This run uses the ASAP7 PDK with modified .lib files. The gates' delay, capacitance and power values were changed, so the results differ from those of the original ASAP7. The other PDK files (.lef, .gds, wire RC) are unchanged.

==> src/rtl/uart_frame_sample_rx_pkg.sv <==
// Shared definitions for the framed UART sample receiver: FSM states, error codes
// and the SOF byte lookup.
package uart_frame_sample_rx_pkg;

   typedef enum logic [3:0] {
      ST_SOF0,
      ST_SOF1,
      ST_SOF2,
      ST_SOF3,
      ST_STAT0,
      ST_STAT1,
      ST_PAYLOAD,
      ST_CHK,
      ST_EOF
   } state_t;

   localparam logic [1:0] ERR_HDR = 2'd0;
   localparam logic [1:0] ERR_CHK = 2'd1;
   localparam logic [1:0] ERR_EOF = 2'd2;

   // SOF word travels MSB byte first, so byte 0 is word[31:24].
   function automatic logic [7:0] sof_byte(input logic [31:0] word, input logic [1:0] idx);
      case (idx)
         2'd0:    return word[31:24];
         2'd1:    return word[23:16];
         2'd2:    return word[15:8];
         default: return word[7:0];
      endcase
   endfunction

endpackage

==> src/rtl/uart_frame_sample_rx_assembler.sv <==
// Byte-to-sample assembler: inserts payload bytes into a {imag, real} word, real part
// first, with per-part byte order chosen by PART_LE.
module uart_frame_sample_rx_assembler #(
   parameter int SAMPLE_W = 16,
   parameter bit PART_LE  = 1'b1
) (
   input  logic                  clk,
   input  logic                  rst,
   input  logic                  clear,
   input  logic                  byte_valid,
   input  logic [7:0]            byte_data,
   output logic [2*SAMPLE_W-1:0] sample_next,
   output logic                  sample_done
);

   localparam int NB  = SAMPLE_W / 8;
   localparam int BPS = 2 * NB;
   localparam int CW  = $clog2(BPS);

   logic [CW-1:0]         cnt_q;
   logic [2*SAMPLE_W-1:0] sample_q;

   function automatic int slot(input int k);
      int j;
      j = k % NB;
      return (k / NB) * NB + (PART_LE ? j : NB - 1 - j);
   endfunction

   // sample_next already holds the current byte so the top can register it on completion.
   always_comb begin
      sample_next = sample_q;
      for (int k = 0; k < BPS; k++) begin
         if (cnt_q == CW'(k)) sample_next[slot(k)*8 +: 8] = byte_data;
      end
   end

   assign sample_done = byte_valid && (cnt_q == CW'(BPS - 1));

   always_ff @(posedge clk) begin
      if (rst || clear) begin
         cnt_q    <= '0;
         sample_q <= '0;
      end else if (byte_valid) begin
         sample_q <= sample_next;
         cnt_q    <= sample_done ? '0 : cnt_q + 1'b1;
      end
   end

endmodule

==> src/rtl/uart_frame_sample_rx.sv <==
// Framed UART receiver: SOF hunt, header check, payload -> complex samples, XOR checksum
// and EOF validation, with registered FIFO write, done, error and overflow strobes.
//
// state      | meaning
// SOF0..SOF3 | matching SOF_WORD bytes 0..3
// STAT0      | status[15:8]
// STAT1      | status[7:0], header check
// PAYLOAD    | assembling samples
// CHK        | compare checksum byte
// EOF        | compare EOF byte, report frame result
module uart_frame_sample_rx
   import uart_frame_sample_rx_pkg::*;
#(
   parameter int          SAMPLE_W    = 16,
   parameter logic [31:0] SOF_WORD    = 32'hA55A_C33C,
   parameter logic [7:0]  EOF_BYTE    = 8'h0D,
   parameter logic [4:0]  TYPE_ACCEPT = 5'd1,
   parameter int          MAX_LEN     = 1024,
   parameter bit          PART_LE     = 1'b1
) (
   input  logic                  clk,
   input  logic                  rst,
   input  logic [7:0]            uart_i,
   input  logic                  valid_i,
   input  logic                  fifo_full_i,
   output logic [2*SAMPLE_W-1:0] data_o,
   output logic                  write_req_o,
   output logic [4:0]            type_o,
   output logic                  frame_done_o,
   output logic                  frame_err_o,
   output logic [1:0]            err_code_o,
   output logic                  overflow_o
);

   logic [7:0]            byte_r;
   logic                  valid_r, full_r;
   state_t                state_q, next_state, sof_restart;
   logic [7:0]            stat_hi_q, chk_q;
   logic [10:0]           len_q, sample_cnt_q;
   logic                  chk_err_q;
   logic [4:0]            hdr_type;
   logic [10:0]           hdr_len;
   logic                  hdr_bad;
   logic                  asm_valid, sample_done;
   logic [2*SAMPLE_W-1:0] sample_next;
   logic                  hdr_ok, chk_clr, chk_acc, write_en, ovf_en, done_en, err_en;
   logic [1:0]            err_code;

   assign hdr_type    = stat_hi_q[7:3];
   assign hdr_len     = {stat_hi_q[2:0], byte_r};
   assign hdr_bad     = (hdr_type != TYPE_ACCEPT) || (hdr_len == 11'd0) || (hdr_len > 11'(MAX_LEN));
   assign asm_valid   = valid_r && (state_q == ST_PAYLOAD);
   // A mismatching byte may itself be the start of a new SOF.
   assign sof_restart = (byte_r == sof_byte(SOF_WORD, 2'd0)) ? ST_SOF1 : ST_SOF0;

   uart_frame_sample_rx_assembler #(
      .SAMPLE_W (SAMPLE_W),
      .PART_LE  (PART_LE)
   ) u_asm (
      .clk         (clk),
      .rst         (rst),
      .clear       (hdr_ok),
      .byte_valid  (asm_valid),
      .byte_data   (byte_r),
      .sample_next (sample_next),
      .sample_done (sample_done)
   );

   always_ff @(posedge clk) begin
      if (rst) begin
         byte_r  <= '0;
         valid_r <= 1'b0;
         full_r  <= 1'b0;
         state_q <= ST_SOF0;
      end else begin
         byte_r  <= uart_i;
         valid_r <= valid_i;
         full_r  <= fifo_full_i;
         state_q <= next_state;
      end
   end

   always_comb begin
      next_state = state_q;
      hdr_ok     = 1'b0;
      chk_clr    = 1'b0;
      chk_acc    = 1'b0;
      write_en   = 1'b0;
      ovf_en     = 1'b0;
      done_en    = 1'b0;
      err_en     = 1'b0;
      err_code   = ERR_HDR;
      if (valid_r) begin
         case (state_q)
            ST_SOF0: next_state = sof_restart;
            ST_SOF1: next_state = (byte_r == sof_byte(SOF_WORD, 2'd1)) ? ST_SOF2 : sof_restart;
            ST_SOF2: next_state = (byte_r == sof_byte(SOF_WORD, 2'd2)) ? ST_SOF3 : sof_restart;
            ST_SOF3: begin
               if (byte_r == sof_byte(SOF_WORD, 2'd3)) begin
                  next_state = ST_STAT0;
                  chk_clr    = 1'b1;
               end else begin
                  next_state = sof_restart;
               end
            end
            ST_STAT0: begin
               chk_acc    = 1'b1;
               next_state = ST_STAT1;
            end
            ST_STAT1: begin
               chk_acc = 1'b1;
               if (hdr_bad) begin
                  err_en     = 1'b1;
                  err_code   = ERR_HDR;
                  next_state = ST_SOF0;
               end else begin
                  hdr_ok     = 1'b1;
                  next_state = ST_PAYLOAD;
               end
            end
            ST_PAYLOAD: begin
               chk_acc = 1'b1;
               if (sample_done) begin
                  write_en = !full_r;
                  ovf_en   = full_r;
                  if (sample_cnt_q == len_q - 11'd1) next_state = ST_CHK;
               end
            end
            ST_CHK: next_state = ST_EOF;
            ST_EOF: begin
               next_state = ST_SOF0;
               if (byte_r != EOF_BYTE) begin
                  err_en   = 1'b1;
                  err_code = ERR_EOF;
               end else if (chk_err_q) begin
                  err_en   = 1'b1;
                  err_code = ERR_CHK;
               end else begin
                  done_en  = 1'b1;
               end
            end
            default: next_state = ST_SOF0;
         endcase
      end
   end

   always_ff @(posedge clk) begin
      if (rst) begin
         stat_hi_q    <= '0;
         len_q        <= '0;
         sample_cnt_q <= '0;
         chk_q        <= '0;
         chk_err_q    <= 1'b0;
      end else begin
         if (valid_r && state_q == ST_STAT0) stat_hi_q <= byte_r;
         if (hdr_ok) begin
            len_q        <= hdr_len;
            sample_cnt_q <= '0;
            chk_err_q    <= 1'b0;
         end else if (sample_done) begin
            sample_cnt_q <= sample_cnt_q + 11'd1;
         end
         if (chk_clr) chk_q <= '0;
         else if (chk_acc) chk_q <= chk_q ^ byte_r;
         if (valid_r && state_q == ST_CHK) chk_err_q <= (byte_r != chk_q);
      end
   end

   always_ff @(posedge clk) begin
      if (rst) begin
         data_o       <= '0;
         write_req_o  <= 1'b0;
         type_o       <= '0;
         frame_done_o <= 1'b0;
         frame_err_o  <= 1'b0;
         err_code_o   <= '0;
         overflow_o   <= 1'b0;
      end else begin
         write_req_o  <= write_en;
         overflow_o   <= ovf_en;
         frame_done_o <= done_en;
         frame_err_o  <= err_en;
         err_code_o   <= err_en ? err_code : 2'd0;
         if (write_en) data_o <= sample_next;
         if (hdr_ok) type_o <= hdr_type;
      end
   end

endmodule
==> config.mk <==
export PLATFORM = asap7
export DESIGN_NAME = uart_frame_sample_rx
export DESIGN_NICKNAME = d
export VERILOG_FILES = /design/src/rtl/uart_frame_sample_rx_pkg.sv /design/src/rtl/uart_frame_sample_rx_assembler.sv /design/src/rtl/uart_frame_sample_rx.sv
export SDC_FILE = /design/constraint.sdc
export NUM_CORES = 1
export LEC_CHECK = 0
export BUFFER_PORTS_ARGS = -buffer_cell BUFx2_ASAP7_75t_R
export CORE_MARGIN = 2
export CORE_UTILIZATION = 35
export CORNER = TC
export DETAILED_ROUTE_END_ITERATION = 6
export RECOVER_POWER = 50
export SLEW_MARGIN = 40
export SYNTH_ARGS = -nofsm -noshare
export SYNTH_HDL_FRONTEND = slang
export SYNTH_SLANG_ARGS = --single-unit
export TC_NLDM_LIB_FILES = /design/modified/asap7sc7p5t_AO_RVT_TT_nldm_211120.lib /design/modified/asap7sc7p5t_INVBUF_RVT_TT_nldm_220122.lib /design/modified/asap7sc7p5t_OA_RVT_TT_nldm_211120.lib /design/modified/asap7sc7p5t_SIMPLE_RVT_TT_nldm_211120.lib /design/modified/asap7sc7p5t_SEQ_RVT_TT_nldm_220123.lib
==> constraint.sdc <==
# times in ps, capacitances in fF
create_clock -name clk -period 520 [get_ports clk]
set_input_delay 52 -clock clk [delete_from_list [all_inputs] [get_ports clk]]
set_output_delay 52 -clock clk [all_outputs]
set_load 1 [all_outputs]
==> asap7_excerpts/config.mk <==
# Excerpt of asap7/config.mk
# The design's config.mk overrides what is set with ?=.
export DONT_USE_CELLS          = *x1p*_ASAP7* *xp*_ASAP7*
export DONT_USE_CELLS          += SDF* ICG*
export IO_PLACER_H             ?= M4
export IO_PLACER_V             ?= M5
export MIN_ROUTING_LAYER       ?= M2
export MIN_CLK_ROUTING_LAYER   ?= M4
export MAX_ROUTING_LAYER       ?= M7
==> asap7_excerpts/tech.lef <==
# Excerpt of asap7/lef/asap7_tech_1x_201209.lef
LAYER M2
  TYPE ROUTING ;
  DIRECTION HORIZONTAL ;
  WIDTH 0.018 ;
  PITCH 0.045 0.036 ;
END M2
LAYER M3
  TYPE ROUTING ;
  DIRECTION VERTICAL ;
  PITCH 0.036 ;
  WIDTH 0.018 ;
END M3
LAYER M4
  TYPE ROUTING ;
  DIRECTION HORIZONTAL ;
  PITCH 0.048 ;
  WIDTH 0.024 ;
END M4
LAYER M5
  TYPE ROUTING ;
  DIRECTION VERTICAL ;
  PITCH 0.048 ;
  WIDTH 0.024 ;
END M5
LAYER M6
  TYPE ROUTING ;
  DIRECTION HORIZONTAL ;
  PITCH 0.064 ;
  WIDTH 0.032 ;
END M6
LAYER M7
  TYPE ROUTING ;
  DIRECTION VERTICAL ;
  PITCH 0.064 ;
  WIDTH 0.032 ;
  TYPE ROUTING ;
  DIRECTION VERTICAL ;
END M7
# Excerpt of asap7/lef/asap7sc7p5t_28_R_1x_220121a.lef
SITE asap7sc7p5t
  CLASS CORE ;
  SIZE 0.054 BY 0.270 ;
END asap7sc7p5t
==> asap7_excerpts/setRC.tcl <==
# Excerpt of asap7/setRC.tcl
# kohm/um and fF/um, for estimates until the routed wires are extracted.
set_layer_rc -layer M2 -resistance 4.62311E-02 -capacitance 1.84542E-01
set_layer_rc -layer M3 -resistance 3.63251E-02 -capacitance 1.53955E-01
set_layer_rc -layer M4 -resistance 2.03083E-02 -capacitance 1.89434E-01
set_layer_rc -layer M5 -resistance 1.93005E-02 -capacitance 1.71593E-01
set_layer_rc -layer M6 -resistance 1.18619E-02 -capacitance 1.76146E-01
set_layer_rc -layer M7 -resistance 1.25311E-02 -capacitance 1.47030E-01
set_wire_rc -signal -resistance 3.23151E-02 -capacitance 1.73323E-01
set_wire_rc -clock -resistance 5.13971E-02 -capacitance 1.44549E-01
==> asap7_excerpts/modified/cells.lib <==
/* Modified .lib (not the original ASAP7 values) */
/* An excerpt, not the whole library; the values are the modified ones that the flow read. It holds,
   for a selection of cell families, the type with the most instances after synthesis (run 1). Some
   cells of the worst setup path after synthesis (run 1) are included. Some of that path's arcs have
   their delay table, with only the index points near the path's slews and loads. Further tables are
   examples, with their first few index points only. All files have the units and conditions of the
   first. Other cells, attributes and tables are omitted. */
/* /design/modified/asap7sc7p5t_AO_RVT_TT_nldm_211120.lib (modified) */
library (asap7sc7p5t_AO_RVT_TT_nldm_211120) {
  delay_model : table_lookup;
  capacitive_load_unit (1,ff);
  leakage_power_unit : "1pW";
  time_unit : "1ps";
  voltage_unit : "1V";
  nom_voltage : 0.7;
  lu_table_template (delay_template_7x7_x1) {
    variable_1 : input_net_transition;
    variable_2 : total_output_net_capacitance;
  }
  cell (AO21x1_ASAP7_75t_R) {
    area : 0.08748;
    leakage_power () {
      value : 282.706;
    }
    pin (Y) {
      direction : output;
      function : "(A1 * A2) + (B)";
      max_capacitance : 46.08;
    }
    pin (A1) {
      direction : input;
      capacitance : 0.633868;
    }
    pin (A2) {
      direction : input;
      capacitance : 0.649823;
    }
    pin (B) {
      direction : input;
      capacitance : 0.65064;
    }
  }
  cell (AOI211x1_ASAP7_75t_R) {
    area : 0.17496;
    pin (Y) {
      direction : output;
      function : "(!A1 * !B * !C) + (!A2 * !B * !C)";
      max_capacitance : 46.08;
      timing () {
        related_pin : "A1";
        timing_sense : negative_unate;
        timing_type : combinational;
        cell_rise (delay_template_7x7_x1) {
          index_1 ("10, 20");
          index_2 ("0.72, 1.44");
          values ( \
            "12.3999, 15.9763", \
            "14.2421, 17.8619" \
          );
        }
      }
    }
    pin (A1) {
      direction : input;
      capacitance : 0.936341;
    }
    pin (A2) {
      direction : input;
      capacitance : 1.03177;
    }
    pin (B) {
      direction : input;
      capacitance : 1.00397;
    }
    pin (C) {
      direction : input;
      capacitance : 1.09918;
    }
  }
}
/* /design/modified/asap7sc7p5t_INVBUF_RVT_TT_nldm_220122.lib (modified) */
library (asap7sc7p5t_INVBUF_RVT_TT_nldm_211120) {
  lu_table_template (delay_template_7x7_x1) {
    variable_1 : input_net_transition;
    variable_2 : total_output_net_capacitance;
  }
  cell (BUFx2_ASAP7_75t_R) {
    area : 0.0729;
    leakage_power () {
      value : 221.01;
    }
    pin (Y) {
      direction : output;
      function : "A";
      max_capacitance : 92.16;
    }
    pin (A) {
      direction : input;
      capacitance : 0.667849;
    }
  }
  cell (BUFx3_ASAP7_75t_R) {
    area : 0.08748;
    pin (Y) {
      direction : output;
      function : "A";
      max_capacitance : 92.16;
      timing () {
        related_pin : "A";
        timing_sense : positive_unate;
        timing_type : combinational;
        cell_fall (delay_template_7x7_x1) {
          index_1 ("10, 20, 40");
          index_2 ("2.88, 5.76, 11.52");
          values ( \
            "11.5172, 13.6212, 17.3579", \
            "13.5724, 15.6648, 19.3066", \
            "17.1123, 19.274, 23.0246" \
          );
        }
      }
    }
    pin (A) {
      direction : input;
      capacitance : 0.786987;
    }
  }
  cell (INVx1_ASAP7_75t_R) {
    area : 0.04374;
    leakage_power () {
      value : 71.6223;
    }
    pin (Y) {
      direction : output;
      function : "!A";
      max_capacitance : 46.08;
    }
    pin (A) {
      direction : input;
      capacitance : 0.706718;
    }
  }
  cell (INVx2_ASAP7_75t_R) {
    area : 0.05832;
    pin (Y) {
      direction : output;
      function : "!A";
      max_capacitance : 92.16;
      timing () {
        related_pin : "A";
        timing_sense : negative_unate;
        timing_type : combinational;
        cell_fall (delay_template_7x7_x1) {
          index_1 ("40, 80, 160");
          index_2 ("2.88, 5.76, 11.52");
          values ( \
            "8.63735, 12.1158, 17.3816", \
            "11.453, 16.3203, 23.385", \
            "15.0686, 21.704, 31.3936" \
          );
        }
      }
    }
    pin (A) {
      direction : input;
      capacitance : 1.3598;
    }
  }
}
/* /design/modified/asap7sc7p5t_OA_RVT_TT_nldm_211120.lib (modified) */
library (asap7sc7p5t_OA_RVT_TT_nldm_211120) {
  lu_table_template (delay_template_7x7_x1) {
    variable_1 : input_net_transition;
    variable_2 : total_output_net_capacitance;
  }
  power_lut_template (power_template_7x7_x1) {
    variable_1 : input_transition_time;
    variable_2 : total_output_net_capacitance;
  }
  cell (OA211x2_ASAP7_75t_R) {
    area : 0.11664;
    leakage_power () {
      value : 212.318;
    }
    pin (Y) {
      direction : output;
      function : "(A1 * B * C) + (A2 * B * C)";
      max_capacitance : 92.16;
      timing () {
        related_pin : "A1";
        timing_sense : positive_unate;
        timing_type : combinational;
        cell_rise (delay_template_7x7_x1) {
          index_1 ("5, 10");
          index_2 ("1.44, 2.88");
          values ( \
            "14.3271, 16.6071", \
            "15.0944, 17.3774" \
          );
        }
      }
      internal_power () {
        related_pin : "C";
        when : "(!A1 * A2 * B)";
        rise_power (power_template_7x7_x1) {
          index_1 ("5, 10");
          index_2 ("1.44, 2.88, 5.76");
          values ( \
            "0.140487, 0.145102, 0.150998", \
            "0.139016, 0.143734, 0.150035" \
          );
        }
      }
    }
    pin (A1) {
      direction : input;
      capacitance : 0.497854;
    }
    pin (A2) {
      direction : input;
      capacitance : 0.527246;
    }
    pin (B) {
      direction : input;
      capacitance : 0.401688;
    }
    pin (C) {
      direction : input;
      capacitance : 0.412543;
    }
  }
}
/* /design/modified/asap7sc7p5t_SIMPLE_RVT_TT_nldm_211120.lib (modified) */
library (asap7sc7p5t_SIMPLE_RVT_TT_nldm_211120) {
  lu_table_template (delay_template_7x7_x1) {
    variable_1 : input_net_transition;
    variable_2 : total_output_net_capacitance;
  }
  power_lut_template (power_template_7x7_x1) {
    variable_1 : input_transition_time;
    variable_2 : total_output_net_capacitance;
  }
  cell (AND3x1_ASAP7_75t_R) {
    area : 0.08748;
    leakage_power () {
      value : 112.851;
    }
    pin (Y) {
      direction : output;
      function : "(A * B * C)";
      max_capacitance : 46.08;
      timing () {
        related_pin : "A";
        timing_sense : positive_unate;
        timing_type : combinational;
        cell_rise (delay_template_7x7_x1) {
          index_1 ("5, 10, 20");
          index_2 ("0.72, 1.44");
          values ( \
            "12.2658, 14.3839", \
            "12.9914, 15.1361", \
            "14.5965, 16.6794" \
          );
        }
      }
    }
    pin (A) {
      direction : input;
      capacitance : 0.536677;
    }
    pin (B) {
      direction : input;
      capacitance : 0.503244;
    }
    pin (C) {
      direction : input;
      capacitance : 0.502584;
    }
  }
  cell (MAJx2_ASAP7_75t_R) {
    area : 0.13122;
    leakage_power () {
      value : 346.088;
    }
    pin (Y) {
      direction : output;
      function : "(A * B) + (A * C) + (B * C)";
      max_capacitance : 92.16;
      timing () {
        related_pin : "A";
        timing_sense : positive_unate;
        timing_type : combinational;
        cell_rise (delay_template_7x7_x1) {
          index_1 ("5, 10, 20");
          index_2 ("1.44, 2.88");
          values ( \
            "15.9187, 18.7435", \
            "17.0024, 19.8215", \
            "19.3785, 22.1866" \
          );
        }
      }
    }
    pin (A) {
      direction : input;
      capacitance : 0.741046;
    }
    pin (B) {
      direction : input;
      capacitance : 1.39836;
    }
    pin (C) {
      direction : input;
      capacitance : 1.18917;
    }
  }
  cell (NAND2x1_ASAP7_75t_R) {
    area : 0.08748;
    leakage_power () {
      value : 192.507;
    }
    pin (Y) {
      direction : output;
      function : "(!A) + (!B)";
      max_capacitance : 46.08;
      timing () {
        related_pin : "A";
        timing_sense : negative_unate;
        timing_type : combinational;
        cell_rise (delay_template_7x7_x1) {
          index_1 ("5, 10");
          index_2 ("0.72, 1.44, 2.88");
          values ( \
            "6.74512, 8.67185, 12.4298", \
            "7.86013, 9.8501, 13.5955" \
          );
        }
      }
      internal_power () {
        related_pin : "B";
        rise_power (power_template_7x7_x1) {
          index_1 ("5, 10, 20");
          index_2 ("0.72, 1.44, 2.88");
          values ( \
            "0.217162, 0.225801, 0.232798", \
            "0.208619, 0.215387, 0.223216", \
            "0.200168, 0.205317, 0.213118" \
          );
        }
      }
    }
    pin (A) {
      direction : input;
      capacitance : 1.18822;
    }
    pin (B) {
      direction : input;
      capacitance : 1.1884;
    }
  }
  cell (NOR2x1_ASAP7_75t_R) {
    area : 0.08748;
    leakage_power () {
      value : 187.103;
    }
    pin (Y) {
      direction : output;
      function : "(!A * !B)";
      max_capacitance : 46.08;
      timing () {
        related_pin : "A";
        timing_sense : negative_unate;
        timing_type : combinational;
        cell_rise (delay_template_7x7_x1) {
          index_1 ("5, 10, 20");
          index_2 ("0.72, 1.44");
          values ( \
            "6.17244, 8.03836", \
            "7.17242, 9.05307", \
            "8.76012, 10.8528" \
          );
        }
      }
    }
    pin (A) {
      direction : input;
      capacitance : 0.86117;
    }
    pin (B) {
      direction : input;
      capacitance : 0.874775;
    }
  }
  cell (OR3x1_ASAP7_75t_R) {
    area : 0.08748;
    leakage_power () {
      value : 163.986;
    }
    pin (Y) {
      direction : output;
      function : "(A) + (B) + (C)";
      max_capacitance : 46.08;
    }
    pin (A) {
      direction : input;
      capacitance : 0.697981;
    }
    pin (B) {
      direction : input;
      capacitance : 0.652613;
    }
    pin (C) {
      direction : input;
      capacitance : 0.652951;
    }
  }
  cell (OR4x1_ASAP7_75t_R) {
    area : 0.10206;
    pin (Y) {
      direction : output;
      function : "(A) + (B) + (C) + (D)";
      max_capacitance : 46.08;
      timing () {
        related_pin : "B";
        timing_sense : positive_unate;
        timing_type : combinational;
        cell_fall (delay_template_7x7_x1) {
          index_1 ("5, 10, 20");
          index_2 ("0.72, 1.44");
          values ( \
            "29.1873, 32.6454", \
            "30.0519, 33.5189", \
            "31.9059, 35.3636" \
          );
        }
      }
    }
    pin (A) {
      direction : input;
      capacitance : 0.703487;
    }
    pin (B) {
      direction : input;
      capacitance : 0.651189;
    }
    pin (C) {
      direction : input;
      capacitance : 0.646377;
    }
    pin (D) {
      direction : input;
      capacitance : 0.669334;
    }
  }
  cell (XNOR2x2_ASAP7_75t_R) {
    area : 0.16038;
    leakage_power () {
      value : 274.383;
    }
    pin (Y) {
      direction : output;
      function : "(A * B) + (!A * !B)";
      max_capacitance : 92.16;
      timing () {
        related_pin : "A";
        timing_sense : positive_unate;
        timing_type : combinational;
        when : "B";
        cell_rise (delay_template_7x7_x1) {
          index_1 ("5, 10");
          index_2 ("1.44, 2.88");
          values ( \
            "11.8424, 13.8409", \
            "12.4668, 14.4651" \
          );
        }
      }
    }
    pin (A) {
      direction : input;
      capacitance : 1.03101;
    }
    pin (B) {
      direction : input;
      capacitance : 0.996769;
    }
  }
}
/* /design/modified/asap7sc7p5t_SEQ_RVT_TT_nldm_220123.lib (modified) */
library (asap7sc7p5t_SEQ_RVT_TT_nldm_220123) {
  lu_table_template (delay_template_7x7) {
    variable_1 : input_net_transition;
    variable_2 : total_output_net_capacitance;
  }
  power_lut_template (passive_power_template_7x1) {
    variable_1 : input_transition_time;
  }
  cell (DFFHQNx1_ASAP7_75t_R) {
    area : 0.2916;
    leakage_power () {
      value : 464.069;
    }
    pin (QN) {
      direction : output;
      function : "IQN";
      max_capacitance : 46.08;
      timing () {
        related_pin : "CLK";
        timing_sense : non_unate;
        timing_type : rising_edge;
        cell_rise (delay_template_7x7) {
          index_1 ("5, 10");
          index_2 ("2.88, 5.76, 11.52");
          values ( \
            "53.1285, 64.9722, 86.0071", \
            "54.6707, 66.5129, 87.5479" \
          );
        }
      }
    }
    pin (CLK) {
      direction : input;
      capacitance : 0.493725;
      internal_power () {
        when : "(!D * !QN)";
        fall_power (passive_power_template_7x1) {
          index_1 ("5, 10, 20");
          values ( \
            "0.522192, 0.519069, 0.5137" \
          );
        }
      }
    }
    pin (D) {
      direction : input;
      capacitance : 0.581175;
    }
    ff (IQN,IQNN) {
      clocked_on : "CLK";
      next_state : "!D";
    }
  }
}
(results with the modified .lib)
Yosys cells after proc, flatten, opt, wreduce, memory -nomap -nowiden
Cells that the tools add are included. Widths: inputs -> output; s select.

Add/subtract/negate cells: 3. $mul: 0. Div/mod/pow operators: 0. Order comparisons: 1. Equality and inequality tests: 21. Shift-type cells: 0. Multiplexer cells: 34. Bitwise logic cells: 6. Reduce and logical (&&, ||, !) cells: 20.

Operator list (number): $mux 8 (4); $pmux 4 s8 (1); $mux 1 (20); $eq 4x3->1 const B (4); $eq 8x8->1 const B (2); $reduce_or 4->1 (3); $add 11x1->11 const B (1); $eq 11x11->1 (1); $gt 11x11->1 const B (1); $logic_not 11->1 (1); $sub 11x1->11 const B (1); $eq 4x2->1 const B (2); $eq 8x6->1 const B (1); $eq 8x7->1 const B (1); $mux 2 (4); $mux 4 (2); $ne 8x4->1 const B (1); $ne 8x8->1 (1); $xor 8x8->8 (1); $mux 3 (2); $ne 5x1->1 const B (1); $not 1->1 (5); $reduce_or 5->1 (1); $eq 2x2->1 const B (2); 15 further kinds (22).

Flip-flop bits (word level): 130. Bits in latches: 0. RAM bits: 0. Memory bits (read-only): 0. Input bits: 12. Output and inout port bits: 43. Memories kept: 0.

Longest topological paths before layout
Gate-level depths: netlist (run 1).

Depth after elaboration: 8. Depth in mapped cells: 8. Gate-level depth less buffers: 6.

By module
Synthesis (run 1) repeated with hierarchy kept, for this count alone.

Cells, all modules: 721. Area, all modules: 91.694 µm².

By module, submodules not included: uart_frame_sample_rx (instances 1, cells each 481, area an instance 63.117 µm²); uart_frame_sample_rx_assembler (instances 1, cells each 240, area an instance 28.577 µm²).

Worst setup path before layout (run 1)
OpenSTA, ideal clock, no wires.

Path type: flip-flop to flip-flop. From: reg state_q[0]. To: reg state_q[0]. Arrival: 236.2 ps. Slack: 264.8 ps. Stages on the path, launching flop included: 8. Period minus slack after synthesis: 255.2 ps. Cells stage by stage: DFFHQNx1 > INVx2 > OR5x1 > BUFx3 > OR4x1 > OR4x1 > OR5x1 > AOI211x1.

Longest elaborated chain between the ends: 5. Elaborated cells between the ends (all ways): 14. Classes of those cells: eq/ne: 9; mux: 1; reduce/logical: 4.

Ends and longest elaborated chain: start, declared (line uart_frame_sample_rx.sv:37) `state_t state_q, next_state, sof_restart;`; start signal, assigned (line uart_frame_sample_rx.sv:79) `state_q <= next_state;`; $eq 4x3->1 (line uart_frame_sample_rx.sv:52, uart_frame_sample_rx.sv:94); $logic_and 1x1->1 (line uart_frame_sample_rx.sv:52) `assign asm_valid = valid_r && (state_q == ST_PAYLOAD);`; $logic_and 1x1->1 (line uart_frame_sample_rx_assembler.sv:37) `assign sample_done = byte_valid && (cnt_q == CW'(BPS - 1));`; $ne 2x1->1 (no source line); $reduce_and 3->1 (no source line).

Several ways; a longest one is shown, not always the timed one. A chain may end at the register's enable or synchronous reset.

Worst setup path in the final report (run 1)
From: reg valid_r. To: reg data_o[29].

Longest elaborated chain between the ends: 5.

Ends and longest elaborated chain: start, declared (line uart_frame_sample_rx.sv:36) `logic valid_r, full_r;`; start signal, assigned (line uart_frame_sample_rx.sv:77) `valid_r <= valid_i;`; $logic_and 1x1->1 (line uart_frame_sample_rx.sv:52); $logic_and 1x1->1 (line uart_frame_sample_rx_assembler.sv:37); $mux 1 (line uart_frame_sample_rx.sv:123) `if (sample_done) begin`; $mux 1 (line uart_frame_sample_rx.sv:94) `case (state_q)`; $mux 1 * (line uart_frame_sample_rx.sv:93) `if (valid_r) begin`; end signal, assigned (line uart_frame_sample_rx.sv:184) `if (write_en) data_o <= sample_next;`; end, declared (line uart_frame_sample_rx.sv:26) `output logic [2*SAMPLE_W-1:0] data_o,`.

Every way passes the cells marked *; elsewhere a longest branch is shown, timed or not.

Use of the excerpt's cells after synthesis (run 1)
Cells by type: DFFHQNx1 (number 122, area 35.575 µm²); INVx1 (number 97, area 4.243 µm²); OA211x2 (number 69, area 8.048 µm²); NAND2x1 (number 55, area 4.811 µm²); BUFx2 (number 42, area 3.062 µm²); AND3x1 (number 32, area 2.799 µm²); OR3x1 (number 24, area 2.100 µm²); XNOR2x2 (number 23, area 3.689 µm²); OR4x1 (number 18, area 1.837 µm²); AO21x1 (number 13, area 1.137 µm²); AOI211x1 (number 11, area 1.925 µm²); NOR2x1 (number 4, area 0.350 µm²); MAJx2 (number 1, area 0.131 µm²); BUFx3 (number 1, area 0.087 µm²); INVx2 (number 1, area 0.058 µm²); other types (12) (number 91, area 9.769 µm²); total (number 604, area 79.621 µm²).

Cell delays on the worst setup path before layout (run 1)
OpenSTA, ideal clock, no wires.

Path type: flip-flop to flip-flop. Clock arrival at the launching flip-flop: 0.0 ps.

Arcs: DFFHQNx1 (timing arc CLK->QN, transitions rise->rise, slew at the input 0.0 ps, output load 5.81 fF, cell delay 63.6 ps, output arrival 63.6 ps); INVx2 (timing arc A->Y, transitions rise->fall, slew at the input 54.4 ps, output load 5.17 fF, cell delay 12.8 ps, output arrival 76.4 ps); OR5x1 (timing arc A->Y, transitions fall->fall, slew at the input 14.5 ps, output load 0.79 fF, cell delay 33.1 ps, output arrival 109.5 ps); BUFx3 (timing arc A->Y, transitions fall->fall, slew at the input 14.4 ps, output load 5.09 fF, cell delay 14.0 ps, output arrival 123.6 ps); OR4x1 (timing arc B->Y, transitions fall->fall, slew at the input 9.0 ps, output load 0.67 fF, cell delay 29.6 ps, output arrival 153.2 ps); OR4x1 (timing arc D->Y, transitions fall->fall, slew at the input 11.6 ps, output load 0.55 fF, cell delay 31.5 ps, output arrival 184.7 ps); OR5x1 (timing arc C->Y, transitions fall->fall, slew at the input 10.9 ps, output load 0.94 fF, cell delay 38.8 ps, output arrival 223.5 ps); AOI211x1 (timing arc A1->Y, transitions fall->rise, slew at the input 15.1 ps, output load 0.58 fF, cell delay 12.7 ps, output arrival 236.2 ps).

Arrival: 236.2 ps. Data required time: 501.0 ps. Slack: 264.8 ps.

(results with the modified .lib)
==> results of run 1 <==
==> cells by family after synthesis <==
group	after synthesis	share of synthesized area
compound gates	116	0.172
xor+xnor	27	0.0544
fa+ha+maj	1	0.00165
buf+inv	142	0.0945
flops	122	0.447
simple gates	196	0.230
==> registers in the layout, summed over array words and instances (netlist names), 2 cells and up <==
name and flops:
data_o 32, u_asm.sample_q 24, len_q 11, sample_cnt_q 11
byte_r 8, chk_q 8, stat_hi_q 8, type_o 5
state_q 4, err_code_o 2, u_asm.cnt_q 2
==> metal layers <==
| metal | global-route usage | wire [µm] |
|---|---|---|
| M2 | 0.127 | 711 |
| M3 | 0.0977 | 740 |
| M4 | 0.0277 | 155 |
| M5 | 0.0157 | 35 |
| M6 | 0 | 0 |
| M7 | 0 | 0 |
==> critical path: stages (launching register included) <==
cell	delay, ps
DFFHQNx1	79
OR5x1	92
OR2x2	47
NOR2x1	67
OA211x2	28
==> where the power goes <==
| group | switching, µW | internal [µW] |
|---|---|---|
| sequential | 5.96 | 260 |
| combinational | 13.3 | 9.05 |
| clock | 127 | 160 |
| total | 146 | 429 |
==> metrics by stage <==
stage	hold slack, ps	utilization	worst slack (ps)	cell area, µm²	total power, µW
after floorplan	43.3	-	265	79.6	288
after global placement	43.2	0.376	189	83.8	291
after detailed placement	43.3	0.376	183	83.8	292
after CTS	8.26	0.399	183	89.0	578
after global routing	6.48	0.401	170	89.3	589
final	9.99	0.401	180	89.3	575
==> synth_stat cells, drive strengths merged, types with 6 or more instances <==
cell    count
AND3       32
AO21       13
AOI211     11
OA21        6
OAI21      12
OR5        14
BUF        43
XNOR2      23
DFFHQN    122
NAND2      55
OR3        24
INV        99
AND4       20
OA211      69
AND2       18
OR4        18
==> area by class of cell <==
type | count | area, µm² | area share
timing repair buffer | 58 | 4.46 | 0.0500
sequential | 122 | 35.6 | 0.398
inverter | 99 | 4.37 | 0.0490
clock inverter | 7 | 0.598 | 0.00669
tap | 110 | 3.21 | 0.0359
clock buffer | 25 | 4.58 | 0.0513
multi-input combinational | 340 | 36.5 | 0.409
==> worst max path at each step <==
stage,start,to,slack [ps],cells past startpoint
2_1_floorplan,state_q[0]$_SDFFE_PP0P_,state_q[0]$_SDFFE_PP0P_,265,7
4_1_cts,valid_r$_SDFF_PP0_,data_o[29]$_SDFFE_PP0P_,183,4
3_5_place_dp,valid_r$_SDFF_PP0_,data_o[29]$_SDFFE_PP0P_,183,4
3_3_place_gp,valid_r$_SDFF_PP0_,data_o[29]$_SDFFE_PP0P_,189,4
6_report,valid_r$_SDFF_PP0_,data_o[29]$_SDFFE_PP0P_,180,4
5_1_grt,valid_r$_SDFF_PP0_,data_o[29]$_SDFFE_PP0P_,170,4
==> results.toml, run 1 <==
[sta]
fmax_mhz = 2940
hold_viol_final = 0
post-route-period-util = 0.653
setup_viol = 0
fin_crit_ps = 340
slew_violations = 0
relSlewSlack = 0.455
fin_worst_skew_ps = 3.99
timing.setup.tns_ps = 0
worst_pin_slew_ps = 174
rsz0062_at_grt = "no"

[synthesis]
avgSynthCellArea_um2 = 0.132
synthesis.nets = 616
synth_flop_cell = "DFFHQNx1"
netlist-cell-type-count = 27
synth-async-reset-ratio = 0
yosys.area.top_type_share = 0.447
syn-instance-count = 604
syn-cell-area_um2 = 79.6
synthTopCellsByArea = "DFFHQNx1, OA211x2, NAND2x1"
synth_warnings = 1
synth_largest_area_cell = "DFFHQNx1"
ys_ff_latch = 122
yosysSeqAreaShare = 0.447

[route]
routedWlPerCell_um = 2.16
drt-vias-per-instance = 7.05
via_count = 5363
route.detailed.drc = 0
postRouteAntennaNets = 0
dr.pass1.iters = 4
wirelength_um = 1640
drt_iter0_drc = 173

[clock_tree]
post_cts_resized = 0
root_buffer = "BUFx4"
clock_latency_ps = 49
cts_buffers = 17
cts.htree.levels = 4
cts-hold-fix-buffers = 0
cts_tree = "done"
clk_pin_slew_worst_paths_ps = 8
clockBufferDepth = 2
cts_setup_buffers = 0
numClockSinks = 122

[floorplanning]
die_x_um = 19.1
die_h_um = 19.1
core_um2 = 223
core.rowCount = 55
io_pins = 55
initial_utilization = 0.357
die_area_um2 = 364

[finish]
n_antenna_cell = 0
stdcell_count = 761
area_growth_pct = 12.2
final_common_cell = "DFFHQNx1"
fin_nets = 650
layout-drive-gt1-share = 0.335
most-common-layout-cells = "DFFHQNx1, INVx1, OA211x2"
fillers = 1048

[hold_path]
whs_path_depth = 2
hold_class = "in -> reg"
min_to = "valid_r$_SDFF_PP0_"
hp-start = "valid_i"

[outcome]
status = "finished clean"

[power]
power_density_nw_per_um2 = 6440
ir_drop_uv = 2200
p_leak_uw = 0.145

[placement]
dp.cells = 727
port_buffers = 54
hpwl_um = 1140
gp_congestion = 0.578

[critical_path]
r2r_start = "valid_r$_SDFF_PP0_"
worst_setup_path_start_kind = "register"
r2r-end = "data_o[29]$_SDFFE_PP0P_"
reg2reg_depth = 4
critPathKind = "reg -> reg"
critPathRequiredTime_ps = 555
path_max_fanout = 31
worst_setup_path_end_kind = "register"
cp.arrival_ps = 375
r2r_slack_ps = 180

[grt]
grt_pass1_wl_um = 2530
grt_pass1_vias = 4980
grt-ovfl-total = 0
grt_usage = 0.0545
grt_max_degree = 64

[job]
cap_violations = 0
Note: power is estimated with default switching activity, not from simulation.
==> run 2: changes to the inputs <==
Settings changed: ABC_AREA set to 1.
Clock period 520 ps to 290 ps, I/O delays scaled along.
(results with the modified .lib)
==> run 2 against run 1 <==
Net effect:
- die area increased by 17%
- utilization decreased by 0.17 points
- global-route usage decreased by 0.18 points
- clock power increased by 78%
==> results.toml, run 2 <==
[finish]
final_common_cell = "DFFHQNx1"
final_util = 0.399
layout-drive-gt1-share = 0.341
seqCellArea_um2 = 37.9
area_growth_pct = 11.9
fin_nets = 871
n_antenna_cell = 0
multiInputGateArea_um2 = 50.2
fillers = 1328
most-common-layout-cells = "DFFHQNx1, INVx1, AO21x1"
reg_top3 = "data_o: 32 flops, u_asm.sample_q: 32 flops"

[sta]
rsz0062_at_grt = "no"
worst_pin_slew_ps = 174
fin_worst_skew_ps = 5.30
setup_viol = 0
post-route-period-util = 0.891
slew_violations = 0
timing.setup.tns_ps = 0
relSlewSlack = 0.457
fmax_mhz = 3870
fin_crit_ps = 258
hold_viol_final = 0

[placement]
port_buffers = 54
hpwl_um = 1290
gp_congestion = 0.559

[grt]
grt-ovfl-total = 0
grt_pass1_wl_um = 2950
grt_pass1_vias = 5803
grt_max_degree = 75
grt_usage = 0.0526

[synthesis]
yosys-top-cells-count = "DFFHQNx1, INVx1, AO21x1"
avgSynthCellArea_um2 = 0.123
synth_warnings = 1
yosys.cell_count.top_type = "DFFHQNx1"
synthTopCellsByArea = "DFFHQNx1, AO21x1, AND2x2"
syn-instance-count = 793
synth_flop_cell = "DFFHQNx1"
syn-cell-area_um2 = 97.4
ys_ff_latch = 130
synth_largest_area_cell = "DFFHQNx1"
synthesis.nets = 805
synth-async-reset-ratio = 0
yosys.area.top_type_share = 0.389
yosysSeqAreaShare = 0.389
netlist-cell-type-count = 32

[critical_path]
r2r_slack_ps = 32
path_max_fanout = 65
worst_setup_path_end_kind = "register"
critPathRequiredTime_ps = 325
slowest_delay_ps = 49
crit_buf_inv = 1
r2r-end = "data_o[5]$_SDFFE_PP0P_"
path_cells = "NOR2x1 > NAND3x1 > NOR2x1 > BUFx6f > NAND2x1 > OA211x2"
cpMostUsedCell = "NOR2x1"
cpLargestDelayFamily = "simple AND/OR/NAND/NOR gates"
cp.arrival_ps = 293
r2r_start = "u_asm.cnt_q[0]$_SDFFE_PP0P_"
critPathKind = "reg -> reg"
crit_path_top_delay_cell = "DFFHQNx1"
reg2reg_depth = 6
worst_setup_path_start_kind = "register"

[power]
combPwrFrac = 0.059
p_clk_frac = 0.474
p_int_uw = 798
switching_power_uw = 277
power_density_nw_per_um2 = 9880
pwr-share-seq = 0.467
p_leak_uw = 0.194
switching_share = 0.258
power_uw = 1080
ir_drop_uv = 3680

[job]
cap_violations = 0

[floorplanning]
initial_utilization = 0.357
die_area_um2 = 428
core_um2 = 273
die_x_um = 20.7
die_h_um = 20.7
io_pins = 55
core.rowCount = 61

[route]
via_count = 6320
routedWlPerCell_um = 1.86
route.detailed.drc = 0
wirelength_um = 1840
postRouteAntennaNets = 0
drt-vias-per-instance = 6.36
dr.pass1.iters = 4
drt_iter0_drc = 187

[outcome]
status = "finished clean"

[clock_tree]
root_buffer = "BUFx4"
cts_setup_buffers = 0
numClockSinks = 130
cts_buffers = 17
cts_tree = "done"
clock_latency_ps = 50
clockBufferDepth = 2
clk_pin_slew_worst_paths_ps = 8
cts.htree.levels = 4

[hold_path]
hp-start = "uart_i[1]"
min_to = "byte_r[1]$_SDFF_PP0_"
hold_class = "in -> reg"
whs_path_depth = 4
run 2: cell types whose count changed in the layout (fill, tap and decap cells not counted), moves of 21 or more:
cell	change
AND2x2	+56
BUFx2	+22
OR3x1	-22
INVx1	+26
NOR2x2	+21
AO21x1	+69
XNOR2x2	-21
OA211x2	-29
NOR2x1	+61
OAI21x1	+23
run 2: area by class of cell:
| class | instances | area share |
|---|---|---|
| clock inverter | 7 | 0.00495 |
| multi-input combinational | 497 | 0.461 |
| clock buffer | 24 | 0.0404 |
| timing repair buffer | 90 | 0.0637 |
| sequential | 130 | 0.348 |
| inverter | 123 | 0.0494 |
| tap | 122 | 0.0327 |
run 2: layer usage:
metal / vias up / part of all wire / global-route usage / wire, µm
M1: 2663 / - / - / -
M3: 212 / 0.47 / 0.101 / 867
M2: 3399 / 0.45 / 0.127 / 824
M4: 46 / 0.062 / 0.0171 / 114
M6: 0 / 0 / 0 / 0
M7: - / 0 / 0 / 0
M5: 0 / 0.020 / 0.0122 / 37
run 2: how the worst max path moves through the flow:
stage / slack, ps / depth (start not counted) / endpoint / startpoint
floorplan: 87 / 9 / sample_cnt_q[6]$_SDFFE_PP0P_ / byte_r[7]$_SDFF_PP0_
global placement: 59 / 8 / u_asm.sample_q[29]$_SDFFE_PP0P_ / byte_r[3]$_SDFF_PP0_
detailed placement: 53 / 8 / u_asm.sample_q[30]$_SDFFE_PP0P_ / byte_r[3]$_SDFF_PP0_
CTS: 52 / 9 / u_asm.sample_q[30]$_SDFFE_PP0P_ / byte_r[3]$_SDFF_PP0_
global route: 22 / 6 / data_o[5]$_SDFFE_PP0P_ / u_asm.cnt_q[1]$_SDFFE_PP0P_
finish: 32 / 6 / data_o[5]$_SDFFE_PP0P_ / u_asm.cnt_q[0]$_SDFFE_PP0P_
run 2: repair_timing:
item                                   CTS  global route
gates resized for setup                  0             0
hold buffers                            21             0
endpoints found under the hold margin   11             0
run 2: worst register-to-register path: stages (launching register included):
cell      delay (ps)
DFFHQNx1          49
NOR2x1            30
NAND3x1           46
NOR2x1            17
BUFx6f            14
NAND2x1           73
OA211x2           16
run 2: metrics by stage:
| stage | setup slack [ps] | hold slack (ps) | area [µm²] | instances |
|---|---|---|---|---|
| after floorplan | 86.6 | 29.4 | 97.4 | 793 |
| after global placement | 59.5 | 38.4 | 103 | 941 |
| after detailed placement | 53.0 | 38.4 | 103 | 941 |
| after CTS | 52.2 | 4.63 | 109 | 993 |
| after global routing | 21.6 | 3.70 | 109 | 993 |
| final | 31.6 | 7.11 | 109 | 993 |
run 2: power by group through the flow:
stage	Clock [µW]	Combinational, µW	Sequential [µW]
2_1_floorplan	0	53.5	509
3_3_place_gp	0	59.5	511
3_5_place_dp	0	59.4	511
4_1_cts	517	64.1	503
5_1_grt	535	66.8	502
6_report	510	63.6	502
run 2: logic make-up (layout without fill, tap and decap cells):
| group | count (synthesis) | after routing | share of synthesized area |
|---|---|---|---|
| AOI/OAI and AO/OA | 167 | 167 | 0.174 |
| xor gates and xnor gates | 24 | 24 | 0.0397 |
| buffers and inverters | 166 | 244 | 0.0930 |
| DFF | 130 | 130 | 0.389 |
| and+or+nand+nor | 306 | 306 | 0.304 |
==> run 3: changes to the inputs <==
Clock period 290 ps to 300 ps, I/O delays scaled along.
(results with the modified .lib)
==> run 3 against run 2 <==
Net effect:
- wire length decreased by 0.98%
- utilization grew 0.46 points
- power is 3.0% higher
- largest power group unchanged
- largest cell class unchanged
==> results.toml, run 3 (synthesis gave the netlist of run 2 again) <==
[grt]
grt_max_degree = 75
grt_pass1_vias = 5768
grt_pass1_wl_um = 2910
grt_usage = 0.0522
grt-ovfl-total = 0

[finish]
fillers = 1323
seqCellArea_um2 = 37.9
n_antenna_cell = 0
area_growth_pct = 13.2
fin_nets = 875
layout-drive-gt1-share = 0.344
final_common_cell = "DFFHQNx1"
reg_top3 = "data_o: 32 flops, u_asm.sample_q: 32 flops"
stdcell_count = 997
most-common-layout-cells = "DFFHQNx1, INVx1, AO21x1"
multiInputGateArea_um2 = 50.2

[clock_tree]
cts_tree = "done"
cts.htree.levels = 4
cts_setup_buffers = 0
numClockSinks = 130
clock_latency_ps = 49
clk_pin_slew_worst_paths_ps = 10
cts-hold-fix-buffers = 21
post_cts_resized = 0
clockBufferDepth = 2
root_buffer = "BUFx4"
cts_buffers = 17

[critical_path]
r2r_slack_ps = 45
worst_setup_path_start_kind = "register"
r2r_start = "byte_r[2]$_SDFF_PP0_"
cpMostUsedCell = "NOR2x1"
critPathRequiredTime_ps = 341
cpLargestDelayFamily = "simple AND/OR/NAND/NOR gates"
reg2reg_depth = 9
slowest_delay_ps = 77
r2r-end = "u_asm.sample_q[1]$_SDFFE_PP0P_"
cp.arrival_ps = 296
crit_path_top_delay_cell = "DFFHQNx1"
path_cells = "AND4x1 > AND5x1 > OR2x2 > INVx1 > NOR2x1 > NAND2x1 > OAI21x1 > BUFx3 > NOR2x1"
cp.depth = 9
worst_setup_path_end_kind = "register"
path_max_fanout = 13
critPathKind = "reg -> reg"
crit_buf_inv = 2

[placement]
port_buffers = 54
gp_congestion = 0.548
dp.cells = 945
hpwl_um = 1260

[floorplanning]
io_pins = 55
die_x_um = 20.7
core_um2 = 273
initial_utilization = 0.357
die_h_um = 20.7
core.rowCount = 61
die_area_um2 = 428

[outcome]
status = "finished clean"

[sta]
post-route-period-util = 0.848
slew_violations = 0
setup_viol = 0
fin_crit_ps = 255
timing.setup.tns_ps = 0
timing.hold.ws_ps = 5.90
fin_worst_skew_ps = 4.13
hold_viol_final = 0
fmax_mhz = 3930
worst_pin_slew_ps = 181
relSlewSlack = 0.434
rsz0062_at_grt = "no"

[hold_path]
whs_path_depth = 4
hp-start = "uart_i[6]"
min_to = "byte_r[6]$_SDFF_PP0_"
hold_class = "in -> reg"

[route]
drt-vias-per-instance = 6.36
dr_wl_m4_um = 108
wirelength_um = 1830
m2_length_um = 818
routedWlPerCell_um = 1.83
m3WireLength_um = 849
drt_iter0_drc = 198
via_count = 6343
postRouteAntennaNets = 0
route.detailed.drc = 0
top_layer = "M5"
dr.pass1.iters = 4

[power]
power_uw = 1110
p_leak_uw = 0.197
ir_drop_uv = 3750
power_density_nw_per_um2 = 10100

[job]
cap_violations = 0
==> run 3: changes by cell type in the layout (fill, tap and decap cells not counted) <==
cell	delta
CKINVDCx5p33	+1
BUFx3	+4
BUFx8	-3
BUFx2	-1
BUFx24	+3
BUFx6f	-3
INVx5	+3
==> run 3: area by class of cell <==
cell class / count / area share
clock buffers: 20 / 0.0425
clock inverters: 11 / 0.0106
inverters: 123 / 0.0488
multi-input cells: 497 / 0.456
flip-flops and latches: 130 / 0.344
well taps: 122 / 0.0323
repair buffers: 94 / 0.0662
==> run 3: worst max-delay path by stage <==
stage	to	start	slack, ps
finish	u_asm.sample_q[1]$_SDFFE_PP0P_	byte_r[2]$_SDFF_PP0_	45
global route	data_o[23]$_SDFFE_PP0P_	state_q[2]$_SDFFE_PP0P_	35
CTS	u_asm.sample_q[1]$_SDFFE_PP0P_	byte_r[2]$_SDFF_PP0_	53
detailed placement	u_asm.sample_q[1]$_SDFFE_PP0P_	byte_r[2]$_SDFF_PP0_	56
global placement	u_asm.sample_q[1]$_SDFFE_PP0P_	byte_r[2]$_SDFF_PP0_	60
floorplan	sample_cnt_q[6]$_SDFFE_PP0P_	byte_r[7]$_SDFF_PP0_	97
==> run 3: metal layers <==
| layer | up-vias | global-route usage |
|---|---|---|
| M1 | 2670 | - |
| M2 | 3422 | 0.125 |
| M3 | 201 | 0.0985 |
| M4 | 50 | 0.0159 |
| M5 | 0 | 0.0158 |
| M6 | 0 | 0 |
| M7 | - | 0 |
==> run 3: worst register-to-register path: cells and delay by family (launching register included) <==
family	cells	stage delay [ps]
AND/OR/NAND/NOR	6	106
flip-flops	1	77
buffers and inverters	2	35
AO/OA/AOI/OAI	1	29
==> run 3: power by group <==
| part | switching, µW | internal [µW] |
|---|---|---|
| clock | 252 | 309 |
| sequential | 4.51 | 479 |
| combinational | 36.7 | 26.2 |
| total | 293 | 815 |
==> run 3: stage by stage <==
stage | util | area (µm²) | setup slack [ps]
2_1_floorplan | - | 97.4 | 96.6
3_3_place_gp | 0.377 | 103 | 60.2
3_5_place_dp | 0.377 | 103 | 56.4
4_1_cts | 0.404 | 110 | 52.5
5_1_grt | 0.404 | 110 | 34.8
6_report | 0.404 | 110 | 45.5
